--- src/rtl/mem_stage_lsu.sv ---
// rtl/mem_stage_lsu.sv - memory-access stage: load/store on a req/gnt/rvalid bus, registered writeback beat
module mem_stage_lsu #(
    parameter int TIMEOUT     = 16,
    parameter bit SIGN_EXT_EN = 1'b1
) (
    input  logic        clk,
    input  logic        rst,
    input  logic        in_valid,
    output logic        in_ready,
    input  logic [31:0] memAddr_i,
    input  logic [31:0] memData_i,
    input  logic        readWr_i,
    input  logic        writeWr_i,
    input  logic [3:0]  rmask_i,
    input  logic [3:0]  wmask_i,
    input  logic        ld_signed_i,
    input  logic [31:0] regcData_i,
    input  logic [4:0]  regcAddr_i,
    input  logic        regcWr_i,
    output logic        d_req,
    output logic        d_we,
    output logic [31:0] d_addr,
    output logic [31:0] d_wdata,
    output logic [3:0]  d_wstrb,
    input  logic        d_gnt,
    input  logic        d_rvalid,
    input  logic [31:0] d_rdata,
    output logic        wb_valid,
    output logic [31:0] wb_data,
    output logic [4:0]  wb_addr,
    output logic        wb_we,
    output logic        err
);

    typedef enum logic [1:0] {IDLE, REQ, RESP} state_t;

    localparam logic [7:0] TO = 8'(TIMEOUT);

    state_t      state, state_next;
    logic [7:0]  cnt;
    logic [1:0]  cap_off;
    logic [3:0]  cap_mask;
    logic        cap_signed, cap_store, cap_wr;
    logic [4:0]  cap_waddr;

    logic        accept, is_mem, is_store, misaligned, timed_out, sext;
    logic [1:0]  off;
    logic [3:0]  sel_mask;
    logic [7:0]  shifted;
    logic [31:0] rshift, load_data;

    assign in_ready   = (state == IDLE);
    assign accept     = in_valid && in_ready;
    assign is_store   = writeWr_i;
    assign is_mem     = readWr_i || writeWr_i;
    assign off        = memAddr_i[1:0];
    assign sel_mask   = is_store ? wmask_i : rmask_i;
    assign shifted    = {4'b0000, sel_mask} << off;
    assign misaligned = |shifted[7:4];
    assign timed_out  = ((cnt + 8'd1) == TO);

    // Bring the addressed lane down to bit 0, then extend by access size.
    assign rshift = d_rdata >> {cap_off, 3'b000};
    assign sext   = cap_signed && SIGN_EXT_EN;

    always_comb begin
        load_data = rshift;
        if (!cap_mask[1])
            load_data = {{24{sext & rshift[7]}}, rshift[7:0]};
        else if (!cap_mask[3])
            load_data = {{16{sext & rshift[15]}}, rshift[15:0]};
    end

    always_comb begin
        state_next = state;
        case (state)
            IDLE: if (accept && is_mem && !misaligned) state_next = REQ;
            REQ: begin
                if (d_gnt)          state_next = cap_store ? IDLE : RESP;
                else if (timed_out) state_next = IDLE;
            end
            RESP: if (d_rvalid || timed_out) state_next = IDLE;
            default: state_next = IDLE;
        endcase
    end

    always_ff @(posedge clk or posedge rst) begin
        if (rst) begin
            state      <= IDLE;
            cnt        <= 8'd0;
            cap_off    <= 2'd0;
            cap_mask   <= 4'd0;
            cap_signed <= 1'b0;
            cap_store  <= 1'b0;
            cap_wr     <= 1'b0;
            cap_waddr  <= 5'd0;
            d_req      <= 1'b0;
            d_we       <= 1'b0;
            d_addr     <= 32'd0;
            d_wdata    <= 32'd0;
            d_wstrb    <= 4'd0;
            wb_valid   <= 1'b0;
            wb_data    <= 32'd0;
            wb_addr    <= 5'd0;
            wb_we      <= 1'b0;
            err        <= 1'b0;
        end else begin
            state    <= state_next;
            wb_valid <= 1'b0;
            err      <= 1'b0;
            case (state)
                IDLE: if (accept) begin
                    if (!is_mem) begin
                        wb_valid <= 1'b1;
                        wb_data  <= regcData_i;
                        wb_addr  <= regcAddr_i;
                        wb_we    <= regcWr_i;
                    end else if (misaligned) begin
                        wb_valid <= 1'b1;
                        err      <= 1'b1;
                        wb_we    <= 1'b0;
                        wb_addr  <= regcAddr_i;
                    end else begin
                        cap_off    <= off;
                        cap_mask   <= sel_mask;
                        cap_signed <= ld_signed_i;
                        cap_store  <= is_store;
                        cap_wr     <= regcWr_i;
                        cap_waddr  <= regcAddr_i;
                        cnt        <= 8'd0;
                        d_req      <= 1'b1;
                        d_we       <= is_store;
                        d_addr     <= {memAddr_i[31:2], 2'b00};
                        d_wdata    <= memData_i << {off, 3'b000};
                        d_wstrb    <= is_store ? shifted[3:0] : 4'd0;
                    end
                end
                REQ: begin
                    cnt <= cnt + 8'd1;
                    if (d_gnt) begin
                        d_req <= 1'b0;
                        if (cap_store) begin
                            wb_valid <= 1'b1;
                            wb_we    <= 1'b0;
                            wb_addr  <= cap_waddr;
                        end
                    end else if (timed_out) begin
                        d_req    <= 1'b0;
                        err      <= 1'b1;
                        wb_valid <= 1'b1;
                        wb_we    <= 1'b0;
                        wb_addr  <= cap_waddr;
                    end
                end
                RESP: begin
                    cnt <= cnt + 8'd1;
                    if (d_rvalid) begin
                        wb_valid <= 1'b1;
                        wb_data  <= load_data;
                        wb_we    <= cap_wr;
                        wb_addr  <= cap_waddr;
                    end else if (timed_out) begin
                        err      <= 1'b1;
                        wb_valid <= 1'b1;
                        wb_we    <= 1'b0;
                        wb_addr  <= cap_waddr;
                    end
                end
                default: ;
            endcase
        end
    end

endmodule

--- config.mk ---
export PLATFORM = ihp-sg13g2
export DESIGN_NAME = mem_stage_lsu
export DESIGN_NICKNAME = d
export VERILOG_FILES = /design/src/rtl/mem_stage_lsu.sv
export SDC_FILE = /design/constraint.sdc
export NUM_CORES = 1
export LEC_CHECK = 0
export BUFFER_PORTS_ARGS = -buffer_cell sg13g2_buf_4
export CORE_ASPECT_RATIO = 0.75
export CORE_MARGIN = 20
export CORE_UTILIZATION = 52
export DETAILED_ROUTE_END_ITERATION = 8
export PLACE_DENSITY = 0.9
export SLEW_MARGIN = 20
export SYNTH_ARGS = -nofsm -noshare
export SYNTH_HDL_FRONTEND = slang
export SYNTH_SLANG_ARGS = --single-unit
--- constraint.sdc ---
create_clock -name clk -period 3 [get_ports clk]
set_input_delay 0.15 -clock clk [delete_from_list [all_inputs] [get_ports clk]]
set_output_delay 0.15 -clock clk [all_outputs]
set_load 0.1 [all_outputs]
; ---- Word level (Yosys, flattened, before mapping)
; Index checks and enable logic that the tools add are counted.
[totals]
regBits = 131
input_bits = 150
out_inout_bits = 111
elab_cells = 109
[op_classes]
n_addsub = 1
n_eq_ne = 13
shift = 3
muxes = 53
bitwise = 3
reduce_logical = 19
[op_table]
columns = cell, n
row1 = $mux 32, 5
row2 = $pmux 32 s2, 1
row3 = $mux 5, 7
row4 = $shl 32x5->32, 1
row5 = $shr 32x5->32, 1
row6 = $mux 8, 3
row7 = $mux 1, 23
row8 = $pmux 8 s2, 1
row9 = $reduce_and 4->1, 4
row10 = $pmux 5 s3, 1
row11 = $mux 2, 5
row12 = $pmux 1 s3, 3
row13 = $add 8x1->8 const B, 1
row14 = $eq 8x5->1 const B, 1
row15 = $mux 4, 2
row16 = $ne 2x2->1 const B, 4
row17 = $shl 4x2->8, 1
row18 = $ne 2x1->1 const B, 3
row19 = $ne 3x3->1 const B, 2
row20 = $pmux 2 s3, 1
row21 = $reduce_bool 2->1, 3
row22 = $reduce_and 5->1, 1
row23 = $reduce_or 4->1, 1
row24 = $logic_and 1x1->1, 3
row25 = other kinds (12), 14

; ---- Logic depth before layout (Yosys ltp)
[depth]
ltp_word = 7
ltp_mapped = 10
depth_no_buf = 5

; ---- Worst setup path before layout
; Ideal clock, no wire load.
[synth_timing]
path_type = register -> register
from = register state[0]
to = register wb_addr[0]
setup_time_ps = 121
arrival_ps = 1132
required_time_ps = 2879
slack_ps = 1747
stages_incl_launch_ff = 9
path_buffers = 3
period_less_slack_ps = 1253
cell_sequence = dfrbpq_1 -> buf_4 -> nor2_1 -> buf_2 -> and2_1 -> nand4_1 -> and3_1 -> buf_2 -> a21o_1
[synth_between]
elab_chain_cells = 4
elab_cells_between_ends = 10
cone_classes = eq/ne: 5 / mux: 1 / reduce/logical: 4
[synth_rtl]
columns = element, line
row1 = start: declaration, 39  ; state_t state, state_next;
row2 = start signal: assignment, 108  ; state <= state_next;
row3 = $logic_not 2->1 *, 52  ; assign in_ready = (state == IDLE);
row4 = named net in_ready, 9  ; output logic in_ready,
row5 = $logic_and 1x1->1, 53  ; assign accept = in_valid && in_ready;
row6 = $ne 2x1->1 (no line), n/a
row7 = $reduce_and 4->1 (no line), n/a
row8 = end signal: assignment, 116  ; wb_addr <= regcAddr_i;
row9 = end signal: assignment, 122  ; wb_addr <= regcAddr_i;
row10 = end signal: assignment, 145  ; wb_addr <= cap_waddr;
row11 = end: declaration, 30  ; output logic [4:0] wb_addr,
; Mark *: on every way through the listed nets, which the timed path passes. The rest lies on a longest branch.
; A chain may end at the register's enable or synchronous reset.

; ---- Final worst setup path
[layout_timing]
from = register state[1]
to = register d_wdata[0]
[layout_between]
elab_chain_cells = 3
[layout_rtl]
columns = element, line
row1 = $logic_not 2->1 *, "52, 111"
row2 = $logic_and 1x1->1, 53
row3 = $reduce_and 4->1 (no line) *, n/a
row4 = end signal: assignment, 134  ; d_wdata <= memData_i << {off, 3'b000};
row5 = end: declaration, 23  ; output logic [31:0] d_wdata,
; Mark *: on every way between the ends. The rest lies on a longest branch, timed or not.

==> flow_summary.yaml <==
floorplanning:
  dieArea_mm2: 0.0385
  initial_core_util_pct: 53.2
  row_count: 35
  taps: 0
  core_area_mm2: 0.0238
  fp.dieH_um: 175
  die_w_um: 220
  io_pins: 261
clock_tree:
  cts_tree: "built"
  cts-htree-levels: 5
  insertion_delay_ns: 0.36
  cts_made_buffers: 49
  clockBufferDepth: 3
  root_buffer: "buf_8"
  cts_resized: 0
  cts.sinks: 129
  cts.clk_slew.worst_paths_ns: 0.03
sta:
  finalHoldViolations: 0
  min_period_ns: 2.14
  slew_violations: 0
  fanout_violations: 1
  tightest_slew_ns: 0.426
  fin_crit_sh_pct: 71.3
  slew_headroom_pct: 83.0
  tns_ns: 0
  rsz0062_at_grt: "no"
  setup_viol: 0
  hold_ws_ns: 0.0209
  max_freq_mhz: 468
  skew_ns: 0.00703
synthesis:
  synthCells: 714
  synth_area_mm2: 0.0126
  ys_ff_latch: 129
  avgSynthCellArea_um2: 17.7
  ys_warn_count: 1
  yosysSeqAreaShare_pct: 50.0
  ys_types: 34
setup_path:
  slowest_stage: "nand3b_1"
  r2r_slack_ns: 0.86
  crit_chain: "nor2_1 -> nand3b_1 -> or2_1 -> nor2_2 -> buf_1 -> buf_1 -> buf_1 -> o21ai_1"
  critPathLaunchType: "flip-flop"
  cp.buffers_inverters: 3
  critPathCaptureType: "flip-flop"
  slowest_delay_ns: 0.35
  cp-startpoint: "state[1]$_DFFE_PP0P_"
  worstSetupPathType: "flip-flop to flip-flop"
  arrival_ns: 2.38
  cpMostUsedCell: "buf_1"
  r2r_start: "state[1]$_DFFE_PP0P_"
  cp.required_ns: 3.24
  reg2reg_depth: 8
  timing.rr.end: "d_wdata[0]$_DFFE_PP0P_"
  cp_max_fo: 8
  cp_top_family: "simple AND/OR/NAND/NOR gates"
run_status:
  failed_checks: "max-fanout violations"
  run_status: "finished, violations left"
finish:
  final_common_cell: "buf_4"
  final_cell_mix: "buf_4, dfrbpq_1, o21ai_1"
  drive_gt1_share_pct: 28.5
  syn2layout_area_growth_pct: 48.0
  n_antenna_cell: 0
  final_nets: 1256
grt:
  antenna_found_initial: 0
  grt_max_degree: 17
  grt_util_all_layers_pct: 12.8
  grt_pass1_wl_mm: 55.5
  first_global_vias: 7115
  grt.overflow.total: 0
drt:
  wl_mm: 38.2
  route.vias.total: 6965
  dr_wl_metal3_mm: 17.3
  drt_pass1_iterations: 5
  wl_per_cell_um: 34.5
  routed-wl-metal4_mm: 1.27
  drt_iter0_markers: 480
  antenna_left: 0
  wl_metal2_mm: 19.5
  viasPerCell: 6.30
  drc: 0
power_and_ir_drop:
  leakagePower_nw: 521
  max-vdd-ir-drop_mv: 12.7
  p_per_area_mw_per_mm2: 532
place:
  gp_congestion: 0.617
  numPortBuffers: 257
  hpwlAfterDp_mm: 27.5
min_path:
  worstHoldStart: "regcData_i[18]"
  holdPathStages: 3
  worstHoldEndpoint: "wb_data[18]$_DFFE_PP0P_"
  min_path_type: "input pin to flip-flop"
run:
  cap_violations: 0
-- per-layer routing --
metal / track usage [%] / share of wire [%] / vias up
Metal3: 20.6 / 45 / 214
Metal2: 31.2 / 51 / 3343
Metal5: 0 / 0.23 / -
Metal4: 0.540 / 3.3 / 8
Metal1: - / - / 3400
-- stage by stage --
step / power (mW) / utilization (%) / instance area (um2) / instances / setup WS [ns]
2_1_floorplan: 6.45 / - / 12700 / 715 / 0.436
4_1_cts: 9.88 / 78.8 / 18700 / 1105 / 0.916
6_report: 9.95 / 78.8 / 18700 / 1105 / 0.861
3_3_place_gp: 7.51 / 68.3 / 16200 / 995 / 1.04
5_1_grt: 10.2 / 78.8 / 18700 / 1105 / 0.786
3_5_place_dp: 7.59 / 68.3 / 16200 / 995 / 0.970
-- cell usage after synthesis --
| master | number | share of area, % |
|---|---|---|
| nand4_1 | 3 | 0.26 |
| o21ai_1 | 121 | 8.7 |
| or2_1 | 3 | 0.22 |
| dfrbpq_1 | 129 | 50 |
| a21oi_2 | 1 | 0.11 |
| and4_1 | 1 | 0.11 |
| a22oi_1 | 40 | 3.4 |
| mux4_1 | 1 | 0.30 |
| tielo | 1 | 0.057 |
| nand3_1 | 14 | 1.0 |
| or3_1 | 1 | 0.10 |
| nor2_2 | 4 | 0.34 |
| nor3_2 | 2 | 0.26 |
| buf_4 | 10 | 1.1 |
| buf_2 | 17 | 1.2 |
| nor2_1 | 33 | 1.9 |
| nand2_1 | 62 | 3.6 |
| mux2_1 | 92 | 13 |
| nor3_1 | 9 | 0.65 |
| nor4_2 | 1 | 0.17 |
| buf_16 | 2 | 0.72 |
| nand3b_1 | 1 | 0.10 |
| buf_1 | 24 | 1.4 |
| and3_1 | 1 | 0.10 |
| a21oi_1 | 25 | 1.8 |
| a21o_1 | 10 | 1.0 |
| nor4_1 | 1 | 0.086 |
| and2_1 | 23 | 1.7 |
| and3_2 | 1 | 0.10 |
| buf_8 | 9 | 1.7 |
| a221oi_1 | 13 | 1.5 |
| nand2b_1 | 7 | 0.50 |
| inv_1 | 36 | 1.5 |
| nor2b_1 | 16 | 1.1 |
-- flip-flops by register name (all words and copies together), names as in the netlist --
register    count
err             1
wb_we           1
cap_signed      1
cap_store       1
cnt             8
d_wdata        32
d_wstrb         4
d_req           1
wb_valid        1
wb_data        32
cap_waddr       5
cap_mask        2
d_addr         30
wb_addr         5
cap_wr          1
cap_off         2
state           2
-- logic make-up after synthesis --
family / count (synthesis) / share of synthesized area, %
other: 1 / 0.0574
buffers and inverters: 98 / 7.69
muxes: 93 / 13.5
DFF: 129 / 50.0
and+or+nand+nor: 183 / 12.3
AOI/OAI and AO/OA: 210 / 16.5
-- worst min-delay path, stage by stage --
cell and delay, ns:
buf_4 0.06, o21ai_1 0.09, a22oi_1 0.05
-- how the worst max path moves through the flow --
stage	end	cells after the start
CTS	d_wdata[0]$_DFFE_PP0P_	8
detailed placement	d_wdata[2]$_DFFE_PP0P_	8
floorplan	cap_mask[1]$_DFFE_PP0P_	1
global placement	d_wdata[2]$_DFFE_PP0P_	8
finish	d_wdata[0]$_DFFE_PP0P_	8
global route	d_wdata[2]$_DFFE_PP0P_	8
-- what timing repair did --
item / in CTS / in global routing
hold buffers: 60 / 0
hold endpoints to repair: 60 / 0
setup buffers: 0 / 0
-- final cells by class --
cell class | instances | area [um2]
clock buffer | 49 | 1500
clock inverter | 1 | 5.44
fill | 865 | 5040
inverter | 36 | 196
multi-input combinational | 486 | 5350
sequential | 129 | 6320
tie | 2 | 14.5
timing repair buffer | 402 | 5330
-- power by group --
part | total (mW) | internal (mW) | switching (mW)
sequential | 3.56 | 3.26 | 0.306
clock | 2.24 | 1.58 | 0.660
combinational | 4.15 | 1.22 | 2.93
total | 9.95 | 6.06 | 3.90
Power figures use the tool's default switching activity.
